[src/rtl/simon_pkt_out.sv]
// simon_pkt_out: output packetiser for the SIMON datapath.
// Buffers up to DEPTH ciphertext blocks (with their info byte) in a circular
// FIFO and presents each one to the host reader as a byte packet:
//   out[0] info, out[1] seq, then word 1 and word 0 bytes MS-first,
//   out[P-1] XOR checksum of the preceding bytes (or 8'h00 when CHK_EN=0).
// Ports:
//   clk, nR             clock, asynchronous active-low reset
//   doneDATA/readDATA   four-phase block handshake with the core
//   outDATA, infoOUT    ciphertext block (word 1 upper) and info byte
//   donePKT/readPKT     four-phase packet handshake with the reader
//   out                 packet bytes, held until the next packet loads
//   fifo_level          blocks buffered, excluding the packet on out
//   fifo_full           fifo_level == DEPTH
module simon_pkt_out #(
    parameter int N      = 16,
    parameter int DEPTH  = 4,
    parameter int CHK_EN = 1
) (
    input  logic                       clk,
    input  logic                       nR,
    input  logic                       doneDATA,
    input  logic [1:0][N-1:0]          outDATA,
    input  logic [7:0]                 infoOUT,
    output logic                       readDATA,
    output logic                       donePKT,
    input  logic                       readPKT,
    output logic [N/4+2:0][7:0]        out,
    output logic [$clog2(DEPTH):0]     fifo_level,
    output logic                       fifo_full
);

    localparam int P  = N/4 + 3;
    localparam int NB = N/8;
    localparam int AW = $clog2(DEPTH);
    localparam int LW = AW + 1;

    localparam logic [0:0] IN_IDLE   = 1'b0;
    localparam logic [0:0] IN_ACK    = 1'b1;

    localparam logic [1:0] OUT_EMPTY = 2'd0;
    localparam logic [1:0] OUT_VALID = 2'd1;
    localparam logic [1:0] OUT_WAIT  = 2'd2;

    logic [0:0]            in_state_q,  in_state_d;
    logic [1:0]            out_state_q, out_state_d;
    logic [AW-1:0]         wr_ptr_q, rd_ptr_q;
    logic [LW-1:0]         count_q, count_d;
    logic [7:0]            seq_q, seq_d;
    logic [P-1:0][7:0]     pkt_q, pkt_d;
    logic                  push, pop, full;
    logic [7:0]            chk;

    logic [7:0]            info_mem [DEPTH];
    logic [1:0][N-1:0]     data_mem [DEPTH];

    assign full = (count_q == LW'(DEPTH));

    // Input handshake: one FIFO write per doneDATA high period.
    always_comb begin
        in_state_d = in_state_q;
        push       = 1'b0;
        case (in_state_q)
            IN_IDLE: begin
                if (doneDATA && !full) begin
                    push       = 1'b1;
                    in_state_d = IN_ACK;
                end
            end
            IN_ACK: begin
                if (!doneDATA) begin
                    in_state_d = IN_IDLE;
                end
            end
            default: in_state_d = IN_IDLE;
        endcase
    end

    // Output handshake: the pop only looks at the registered count, so a
    // block written at edge t cannot be popped before edge t+1.
    always_comb begin
        out_state_d = out_state_q;
        seq_d       = seq_q;
        pop         = 1'b0;
        case (out_state_q)
            OUT_EMPTY: begin
                if (count_q != '0) begin
                    pop         = 1'b1;
                    out_state_d = OUT_VALID;
                end
            end
            OUT_VALID: begin
                if (readPKT) begin
                    seq_d       = seq_q + 8'd1;
                    out_state_d = OUT_WAIT;
                end
            end
            OUT_WAIT: begin
                if (!readPKT) begin
                    out_state_d = OUT_EMPTY;
                end
            end
            default: out_state_d = OUT_EMPTY;
        endcase
    end

    always_comb begin
        count_d = count_q;
        case ({push, pop})
            2'b10:   count_d = count_q + LW'(1);
            2'b01:   count_d = count_q - LW'(1);
            default: count_d = count_q;
        endcase
    end

    // Packet assembly from the FIFO head entry.
    always_comb begin
        pkt_d    = '0;
        chk      = '0;
        pkt_d[0] = info_mem[rd_ptr_q];
        pkt_d[1] = seq_q;
        for (int unsigned k = 0; k < NB; k++) begin
            pkt_d[2+k]    = data_mem[rd_ptr_q][1][N-1-8*k -: 8];
            pkt_d[2+NB+k] = data_mem[rd_ptr_q][0][N-1-8*k -: 8];
        end
        for (int unsigned b = 0; b < P-1; b++) begin
            chk = chk ^ pkt_d[b];
        end
        pkt_d[P-1] = (CHK_EN != 0) ? chk : 8'h00;
    end

    always_ff @(posedge clk or negedge nR) begin
        if (!nR) begin
            in_state_q  <= IN_IDLE;
            out_state_q <= OUT_EMPTY;
            wr_ptr_q    <= '0;
            rd_ptr_q    <= '0;
            count_q     <= '0;
            seq_q       <= '0;
            pkt_q       <= '0;
        end else begin
            in_state_q  <= in_state_d;
            out_state_q <= out_state_d;
            count_q     <= count_d;
            seq_q       <= seq_d;
            if (push) begin
                wr_ptr_q <= wr_ptr_q + AW'(1);
            end
            if (pop) begin
                rd_ptr_q <= rd_ptr_q + AW'(1);
                pkt_q    <= pkt_d;
            end
        end
    end

    // Storage needs no reset: the pointers and count define what is valid.
    always_ff @(posedge clk) begin
        if (push) begin
            info_mem[wr_ptr_q] <= infoOUT;
            data_mem[wr_ptr_q] <= outDATA;
        end
    end

    assign readDATA   = (in_state_q == IN_ACK);
    assign donePKT    = (out_state_q == OUT_VALID);
    assign out        = pkt_q;
    assign fifo_level = count_q;
    assign fifo_full  = full;

endmodule

[config.mk]
export PLATFORM = asap7
export DESIGN_NAME = simon_pkt_out
export DESIGN_NICKNAME = d
export VERILOG_FILES = /design/src/rtl/simon_pkt_out.sv
export SDC_FILE = /design/constraint.sdc
export NUM_CORES = 1
export LEC_CHECK = 0
export BUFFER_PORTS_ARGS = -buffer_cell BUFx4_ASAP7_75t_R
export CAP_MARGIN = 20
export CORE_MARGIN = 1.5
export CORE_UTILIZATION = 40
export CORNER = BC
export CTS_BUF_LIST = BUFx4_ASAP7_75t_R
export CTS_CLUSTER_SIZE = 25
export DETAILED_ROUTE_END_ITERATION = 8
export PLACE_DENSITY = 0.7
export SYNTH_ARGS = -nofsm -noshare
export SYNTH_HDL_FRONTEND = slang
export SYNTH_SLANG_ARGS = --single-unit
[constraint.sdc]
# times in ps, capacitances in fF
create_clock -name clk -period 520 [get_ports clk]
set_input_delay 52 -clock clk [delete_from_list [all_inputs] [get_ports clk]]
set_output_delay 52 -clock clk [all_outputs]
set_load 1 [all_outputs]
==> results of run 1 <==
[kinds of logic after synthesis]
| kind of cell | share of synthesized area |
|---|---|
| AO/OA/AOI/OAI | 0.298 |
| AND/OR/NAND/NOR | 0.180 |
| flip-flops | 0.439 |
| buffers and inverters | 0.0631 |
| XOR/XNOR | 0.0189 |
| other | 0.000257 |
[cells in the mapped netlist, drive strengths merged]
library cell / n
AND2: 53
AND3: 4
AO21: 171
AO211: 64
AOI21: 2
AOI211: 48
BUF: 83
DFFASRHQN: 74
DFFHQN: 160
INV: 93
NAND2: 51
NOR2: 171
OA21: 50
OA211: 50
OA33: 1
OAI21: 10
OR2: 33
OR3: 27
OR4: 9
OR5: 1
TIEHI: 1
XNOR2: 15
XOR2: 5
[worst paths after layout]
path / cells past startpoint / end / start / slack (ps)
setup / recovery: 6 / out[51] / rd_ptr_q[0] / 207
hold / removal: 1 / out[11] / nR / 4
setup reg to reg: 6 / out[51] / rd_ptr_q[0] / 207
hold reg to reg: 1 / readDATA / readDATA / 42
max in group asynchronous: 1 / out[19] / nR / 467
min in group clk: 2 / data_mem[2][5] / outDATA[5] / 5
[critical path, delay by kind of cell, from the launching register on]
kind	cells	cell delay (ps)
and+or+nand+nor	1	25
buffers and inverters	1	71
AOI/OAI and AO/OA	4	151
DFF	1	46
[cell type report]
type / instances / area (um2) / share of cell area
Multi-Input combinational cell: 765 / 84.7 / 0.438
Sequential cell: 234 / 74.7 / 0.387
Timing Repair Buffer: 154 / 14.9 / 0.0771
Clock buffer: 69 / 7.04 / 0.0364
Tap cell: 150 / 4.37 / 0.0226
Inverter: 93 / 4.11 / 0.0213
Tie cell: 74 / 3.24 / 0.0167
Clock inverter: 3 / 0.160 / 0.000830
[power by group through the flow]
stage,clock [uW],sequential (uW),combinational [uW]
finish,557,1580,2480
global route,588,1600,2600
CTS,562,1580,2480
detailed placement,0,1610,2470
global placement,0,1600,2440
floorplan,0,1580,2110
[through the flow]
step	cell area [um2]	power, uW	hold slack, ps	worst slack [ps]	instances
final	193	4620	4.08	207	1542
after global routing	193	4790	0.185	200	1542
after CTS	191	4620	0.0273	213	1511
after detailed placement	183	4070	42.4	217	1431
after global placement	183	4040	41.8	208	1430
after floorplan	173	3690	35.1	294	1249
[state kept, by name, summed over array words and instances (netlist names)]
register,cells
data_mem,128
fifo_level,3
info_mem,32
out,56
out_state_q,2
rd_ptr_q,2
readDATA,1
seq_q,8
wr_ptr_q,2
[cell usage in the layout (no fill, tap or decap)]
cell type,synthesis,layout
AO211x2,64,64
OR3x1,27,27
BUFx6f,4,4
NAND2x1,51,51
BUFx16f,0,1
DFFASRHQNx1,74,74
AOI21x1,2,2
OR2x2,33,33
OA33x2,1,1
INVx1,92,92
INVx3,1,1
OA21x2,50,50
AO21x1,171,171
XNOR2x2,15,15
BUFx3,1,5
OAI21x1,10,10
AND3x2,0,4
OR4x1,9,9
XOR2x2,5,5
TIEHIx1,1,74
INVx2,0,3
BUFx2,75,39
NOR2x1,171,171
OA211x2,50,50
BUFx4,0,174
DFFHQNx1,160,160
AOI211x1,48,48
OR5x1,1,1
AND2x2,53,53
[per-layer routing]
layer	vias up	share of wire	global-route usage
M1	4290	-	-
M2	6066	0.42	0.180
M3	512	0.46	0.139
M4	92	0.094	0.0257
M5	0	0.032	0.0225
M6	0	0	0
M7	-	0	0
==> metrics.cfg, run 1 <==
[synth]
synth_warnings = 1
yosys.area.top_type = DFFHQNx1
netlist_area_um2 = 170
avgSynthCellArea_um2 = 0.145
syn_inst = 1176
yosysSeqAreaShare = 0.439
synth_top_area_frac = 0.274
synth_cell_types = 28
ys_ff_latch = 234
synth.area.top_cells = DFFHQNx1 (27%), DFFASRHQNx1 (16%), AO21x1 (8.8%), NOR2x1 (8.8%), AO211x2 (8.8%)

[worst_setup_path]
startpoint_type = register
critPathCaptureType = register
crit_required_ps = 583
worstSetupPathType = reg -> reg
cp.arrival_ps = 375
critPathMaxFanout = 57
crit_top_cell = OA211x2
slowest_delay_ps = 74
cp_slowest_cell = OA211x2
crit_chain = INVx2 > OA211x2 > OA211x2 > OA211x2 > OR4x1 > OA211x2

[clock_network]
cts_tree = done
clk_pin_slew_ps = 14
ctsHoldBuffers = 8
insertion_delay_ps = 69
cts_buffers = 40
ctsResizeCount = 0
clock_path_buffers = 3
cts-root-buf = BUFx4
numClockSinks = 234
cts_setup_buffers = 0
htreeDepth = 2

[floorplanning]
rows = 75
ioPinCount = 106
coreArea_um2 = 417
start_util = 0.408
dieArea_um2 = 558
fp.dieW_um = 23.6
die_y_um = 23.6

[run]
max-cap-violations = 0

[sta]
fin_crit_sh = 0.601
fmax_ghz = 3.20
final_max_slew_viol_count = 0
finalSetupTns_ps = 0
tightest_slew_ps = 197
hold_viol_final = 0
slew_headroom = 0.384
rsz0062_at_grt = no
fin_skew_ps = 4.89
fin_crit_ps = 313
setup_viol = 0

[detailed_routing]
drt_iter0_drc = 331
wl_per_cell_um = 2.28
dr.pass1.iters = 4
vias = 11000
wl_m4_um = 332
wl_m2_um = 1470
drc = 0
routed-wl-m3_um = 1610
via_per_inst = 7.11
wl_um = 3520
postRouteAntennaNets = 0

[power]
swShare = 0.359
p_leak_uw = 0.104
max-vdd-ir-drop_mv = 9.37
cellInternalPower_uw = 2960
pwr-share-comb = 0.537
power_frac_seq = 0.343
power_density_mw_per_mm2 = 23900
clkPwrFrac = 0.121
p_switching_uw = 1660

[hold_path]
hold_path_class = in -> async

[global_routing]
grt_pass1_vias = 9707
grt_pass1_wl_um = 5370
grt_max_degree = 106
track_usage = 0.0747
grt-ovfl-total = 0

[finish]
n_fill_cell = 2056
finalNetCount = 1406
layout-drive-gt1-share = 0.361
final_core_util = 0.464
antenna_cells = 0
area_growth_pct = 13.6

[placed_design]
hpwl_um = 2370
gp_congestion = 0.544
portBuffers = 105

[status]
status = completed

Power figures use the tool's default switching activity.
==> inputs of run 2 (changes only) <==
--- a/config.mk
+++ b/config.mk
@@ -5,6 +5,7 @@
 export SDC_FILE = /design/constraint.sdc
 export NUM_CORES = 1
 export LEC_CHECK = 0
+export ABC_AREA = 1
 export BUFFER_PORTS_ARGS = -buffer_cell BUFx4_ASAP7_75t_R
 export CAP_MARGIN = 20
 export CORE_MARGIN = 1.5
@@ -13,7 +14,7 @@
 export CTS_BUF_LIST = BUFx4_ASAP7_75t_R
 export CTS_CLUSTER_SIZE = 25
 export DETAILED_ROUTE_END_ITERATION = 8
-export PLACE_DENSITY = 0.7
+export PLACE_DENSITY = 0.72
 export SYNTH_ARGS = -nofsm -noshare
 export SYNTH_HDL_FRONTEND = slang
 export SYNTH_SLANG_ARGS = --single-unit
==> constraint.sdc (replaced) <==
# times in ps, capacitances in fF
create_clock -name clk -period 266 [get_ports clk]
set_input_delay 26.6 -clock clk [delete_from_list [all_inputs] [get_ports clk]]
set_output_delay 26.6 -clock clk [all_outputs]
set_load 1 [all_outputs]
==> run 2 against run 1 <==
  * Synthesized cell count is 4.4% higher
  * Routed wire length shrank 5.0%
  * Worst setup slack worse by 200 ps
  * Critical path type unchanged
  * Largest power group unchanged
==> metrics.cfg, run 2 <==
[status]
status = completed

[floorplanning]
start_util = 0.406
dieArea_um2 = 540
rows = 74
die_y_um = 23.2
fp.dieW_um = 23.2
ioPinCount = 106
coreArea_um2 = 404

[clock_network]
cts_tree = done
clk_pin_slew_ps = 14
cts-root-buf = BUFx4
htreeDepth = 2
cts_setup_buffers = 0
numClockSinks = 234
cts_buffers = 40
clock_path_buffers = 3
ctsResizeCount = 0
insertion_delay_ps = 69
ctsHoldBuffers = 87

[sta]
tightest_slew_ps = 122
slew_headroom = 0.619
fin_skew_ps = 4.32
fin_crit_sh = 0.957
finalSetupTns_ps = 0
setup_viol = 0
fmax_ghz = 3.93
fin_crit_ps = 255
hold_viol_final = 0
rsz0062_at_grt = no
final_max_slew_viol_count = 0

[finish]
antenna_cells = 0
area_growth_pct = 18.1
layout-drive-gt1-share = 0.320
final_area_um2 = 194
largest_reg_flops = 128
layout_common_cells = NOR2x1 (233), BUFx4 (169), DFFHQNx1 (160)
finalNetCount = 1544
final_common_cell = NOR2x1
top_register = data_mem

[detailed_routing]
drc = 0
drt_iter0_drc = 162
wl_per_cell_um = 2.00
dr.pass1.iters = 5
wl_m4_um = 328
vias = 10800
via_per_inst = 6.43
postRouteAntennaNets = 0
wl_um = 3340
wl_m2_um = 1450
routed-wl-m3_um = 1470

[placed_design]
hpwl_um = 2370
gp_congestion = 0.554
dpl_cell_area_um2 = 180
portBuffers = 105

[worst_setup_path]
worstSetupPathType = reg -> reg
startpoint_type = register
crit_required_ps = 319
critPathCaptureType = register
reg2reg_slack_ps = 11
r2r-start = rd_ptr_q[1]
cp.arrival_ps = 308
crit_start = rd_ptr_q[1]
rr_endpoint = out[49]
reg2reg_depth = 8
critPathMaxFanout = 51
crit_path_end = out[49]

[synth]
yosys.area.top_type = DFFHQNx1
ys_ff_latch = 234
synth_warnings = 1
synth_top_area_frac = 0.285
syn_inst = 1228
synth.area.top_cells = DFFHQNx1 (28%), DFFASRHQNx1 (17%), NOR2x1 (12%), AO21x1 (7.2%), OA21x2 (6.8%)
synth_cell_types = 31
synth_common_cells = NOR2x1 (233), DFFHQNx1 (160), INVx1 (147), AO21x1 (135), NAND2x1 (118)
avgSynthCellArea_um2 = 0.134
async_flop_share = 0.316
ys.flop_type = DFFHQNx1
yosysMostFrequentCell = NOR2x1
netlist_area_um2 = 164
yosysSeqAreaShare = 0.456

[global_routing]
grt_pass1_wl_um = 5280
track_usage = 0.0756
grt-ovfl-total = 0
grt_pass1_vias = 9907
grt_max_degree = 53

[power]
power_density_mw_per_mm2 = 46100
p_leak_uw = 0.108
max-vdd-ir-drop_mv = 17.7

[hold_path]
hold_path_class = in -> reg

[run]
max-cap-violations = 0

-- run 2: changes by cell type in the layout (fill, tap and decap cells not counted), sizes merged, moves of 22 or more --
cell    change
OA21       +60
OR3        -25
OAI21      +44
AND2       -22
AOI211     -48
INV        +57
NOR2       +65
OR2        -32
NAND2      +69
AO21       -36
XOR2       +41
OA211      -50
BUF        +71
AO211      -64
-- run 2: layout make-up --
| type | instances | area [um2] |
|---|---|---|
| Fill cell | 2054 | 210 |
| Multi-Input combinational cell | 769 | 76.3 |
| Sequential cell | 234 | 74.7 |
| Timing Repair Buffer | 230 | 21.7 |
| Inverter | 151 | 6.68 |
| Clock buffer | 64 | 6.53 |
| Tap cell | 148 | 4.32 |
| Tie cell | 74 | 3.24 |
| Clock inverter | 2 | 0.102 |
-- run 2: how the worst min path moves through the flow --
stage,endpoint,slack (ps),cells after the start,from
2_1_floorplan,fifo_level[0],10,0,nR
3_3_place_gp,data_mem[1][8],44,2,data_mem[1][8]
3_5_place_dp,data_mem[1][8],44,2,data_mem[1][8]
4_1_cts,data_mem[0][15],0.6,4,outDATA[15]
5_1_grt,data_mem[1][16],0.06,4,outDATA[16]
6_report,data_mem[0][30],5,4,outDATA[30]
-- run 2: worst max-delay path, cell delays in order (launching register included) --
cell and delay, ps:
DFFASRHQNx1 51, BUFx6f 36, OAI21x1 25, NOR2x1 11, NOR2x1 14, XOR2x2 25, XOR2x1 20, XOR2x1 20
OAI21x1 9
-- run 2: stage by stage --
step | utilization | setup slack [ps] | power, uW | instances | hold slack, ps
after floorplan | - | 53.4 | 7110 | 1301 | 9.70
after global placement | 0.446 | 28.5 | 7870 | 1512 | 44.1
after detailed placement | 0.446 | 28.7 | 7900 | 1512 | 43.8
after CTS | 0.479 | 22.1 | 8960 | 1665 | 0.622
after global routing | 0.480 | 10.3 | 9240 | 1672 | 0.0550
final | 0.480 | 11.4 | 8920 | 1672 | 4.71
-- run 2: layer usage --
metal  track usage  vias up  part of all wire
M7               0        -                 0
M6               0        0                 0
M5          0.0165        0             0.028
M4          0.0235      101             0.098
M3           0.138      524              0.44
M2           0.193     5855              0.43
M1               -     4276                 -
-- run 2: cells by family (layout without fill, tap and decap cells) --
family,Yosys count,count (layout),share of synthesized area
other,1,74,0.000267
buffers and inverters,224,447,0.0791
xor gates and xnor gates,53,53,0.0533
DFF,234,234,0.456
and+or+nand+nor,397,397,0.216
AOI/OAI and AO/OA,319,319,0.196
-- run 2: report_power, final --
group / total [uW] / switching (uW) / internal [uW]
clock network: 1040 / 472 / 568
registers: 2860 / 407 / 2450
logic: 5020 / 2420 / 2590
==> inputs of run 3 (changes only) <==
--- a/config.mk
+++ b/config.mk
@@ -14,6 +14,7 @@
 export CTS_BUF_LIST = BUFx4_ASAP7_75t_R
 export CTS_CLUSTER_SIZE = 25
 export DETAILED_ROUTE_END_ITERATION = 8
+export GPL_TIMING_DRIVEN = 0
 export PLACE_DENSITY = 0.72
 export SYNTH_ARGS = -nofsm -noshare
 export SYNTH_HDL_FRONTEND = slang
==> run 3 against run 2 <==
  * Global-route usage rose by 0.49 points
  * Core utilization up 0.44 points
  * Sequential share of layout area shrank 0.35 points
  * First-iteration DRC count shrank 17%
  * Non-clock buffer count is 36 higher
  * Clock power hardly changed
  * Maximum frequency up 3.3%
  * Clock-buffer cell count down 1
  * Critical path depth grew 3
  * Sequential power hardly changed
  * Combinational power grew 2%
==> metrics.cfg, run 3 (same netlist as run 2, synthesis figures left out) <==
[status]
status = completed

[floorplanning]
dieArea_um2 = 540
rows = 74
coreArea_um2 = 404
fp.dieW_um = 23.2
die_y_um = 23.2
start_util = 0.406
ioPinCount = 106

[finish]
layout_common_cells = NOR2x1 (233), BUFx4 (168), DFFHQNx1 (160)
largest_reg_flops = 128
fin_cells = 1711
layout-drive-gt1-share = 0.335
n_fill_cell = 2107
top_register = data_mem
area_growth_pct = 19.2
finalNetCount = 1582
antenna_cells = 0
final_common_cell = NOR2x1

[power]
power_density_mw_per_mm2 = 46200
max-vdd-ir-drop_mv = 15.7
p_leak_uw = 0.108

[clock_network]
htreeDepth = 2
cts_buffers = 42
cts_tree = done
cts-root-buf = BUFx4
insertion_delay_ps = 69
clk_pin_slew_ps = 14
numClockSinks = 234
cts_setup_buffers = 0
clock_path_buffers = 3

[sta]
fin_crit_ps = 247
fin_crit_sh = 0.927
setup_viol = 0
setup_ws_ps = 19.5
tightest_slew_ps = 111
rsz0062_at_grt = no
holdWs_ps = 3.29
slew_headroom = 0.653
final_max_slew_viol_count = 0
fin_skew_ps = 4.81
fmax_ghz = 4.06
hold_viol_final = 0
finalSetupTns_ps = 0

[detailed_routing]
wl_m4_um = 374
via_per_inst = 6.51
vias = 11100
wl_m2_um = 1470
dr.pass1.iters = 4
wl_per_cell_um = 2.12
postRouteAntennaNets = 0
drc = 0
wl_um = 3620
routed-wl-m3_um = 1680
drt_iter0_drc = 135

[placed_design]
gp_congestion = 0.569
place_ws_ps = 26.6
hpwl_um = 2660
post-place-cells = 1554
portBuffers = 105

[worst_setup_path]
critPathMaxFanout = 10
critPathCaptureType = register
reg2reg_depth = 11
worstSetupPathType = reg -> reg
crit_required_ps = 320
startpoint_type = register
cp.arrival_ps = 301

[hold_path]
hold_path_class = in -> reg
hold_depth = 4

[global_routing]
grt_max_degree = 45
grt_pass1_wl_um = 5480
track_usage = 0.0805
grt_pass1_vias = 10200
grt-ovfl-total = 0

[run]
max-cap-violations = 0

## run 3: changes by cell type in the layout (fill, tap and decap cells not counted), moves of 2 or more
cell,delta
OR3x2,-2
BUFx2,+43
BUFx3,+5
BUFx12f,+2
OR3x1,+2
BUFx6f,-14
INVx2,+2
## run 3: where the power goes
group          internal [uW]  switching [uW]  leakage [uW]  total [uW]
clock network            564             479       0.00497        1040
registers               2450             398        0.0321        2850
logic                   2620            2510        0.0713        5120
## run 3: per-stage QoR
stage | util | area [um2] | total power (uW)
after floorplan | - | 167 | 7110
after global placement | 0.452 | 182 | 7960
after detailed placement | 0.452 | 182 | 8000
after CTS | 0.484 | 195 | 9060
after global routing | 0.484 | 195 | 9340
final | 0.484 | 195 | 9020
## run 3: final timing paths
check                                     from         endpoint  slack [ps]
worst max-delay path               rd_ptr_q[1]          out[49]          19
worst min-delay path               outDATA[22]  data_mem[0][22]           3
worst max register to register     rd_ptr_q[1]          out[49]          19
worst min register to register  data_mem[1][8]   data_mem[1][8]          44
max in group asynchronous                   nR      wr_ptr_q[1]         183
min in group asynchronous                   nR           out[3]           5
## run 3: cell type report
cell class                 instances  area [um2]  area share
multi-input combinational        769        76.3       0.390
clock inverter                     6       0.335     0.00172
tap                              148        4.32      0.0221
buffer                            73        6.28      0.0322
timing repair buffer             193        17.1      0.0877
clock buffer                      63        6.43      0.0329
tie                               74        3.24      0.0166
inverter                         151        6.68      0.0342
sequential                       234        74.7       0.382
## run 3: routing by layer
layer  vias up  part of all wire  track usage
M6           0                 0            0
M4         107              0.10       0.0186
M5           0             0.025       0.0155
M1        4356                 -            -
M2        6054              0.41        0.200
M3         620              0.46        0.158
M7           -                 0            0
## run 3: critical path, cell delays in order, from the launching register on
cell         delay, ps
DFFASRHQNx1         43
BUFx6f              18
INVx3                8
BUFx12f             16
BUFx6f              18
NOR2x1              11
NOR2x1              10
NOR2x1              18
XOR2x2              26
XOR2x1              20
XOR2x1              20
OAI21x1              9
## run 3: what timing repair did
action	in CTS	in global routing
hold buffers	87	1
resized for setup	0	0
hold endpoints to repair	237	1
endpoints found under the setup margin	0	0
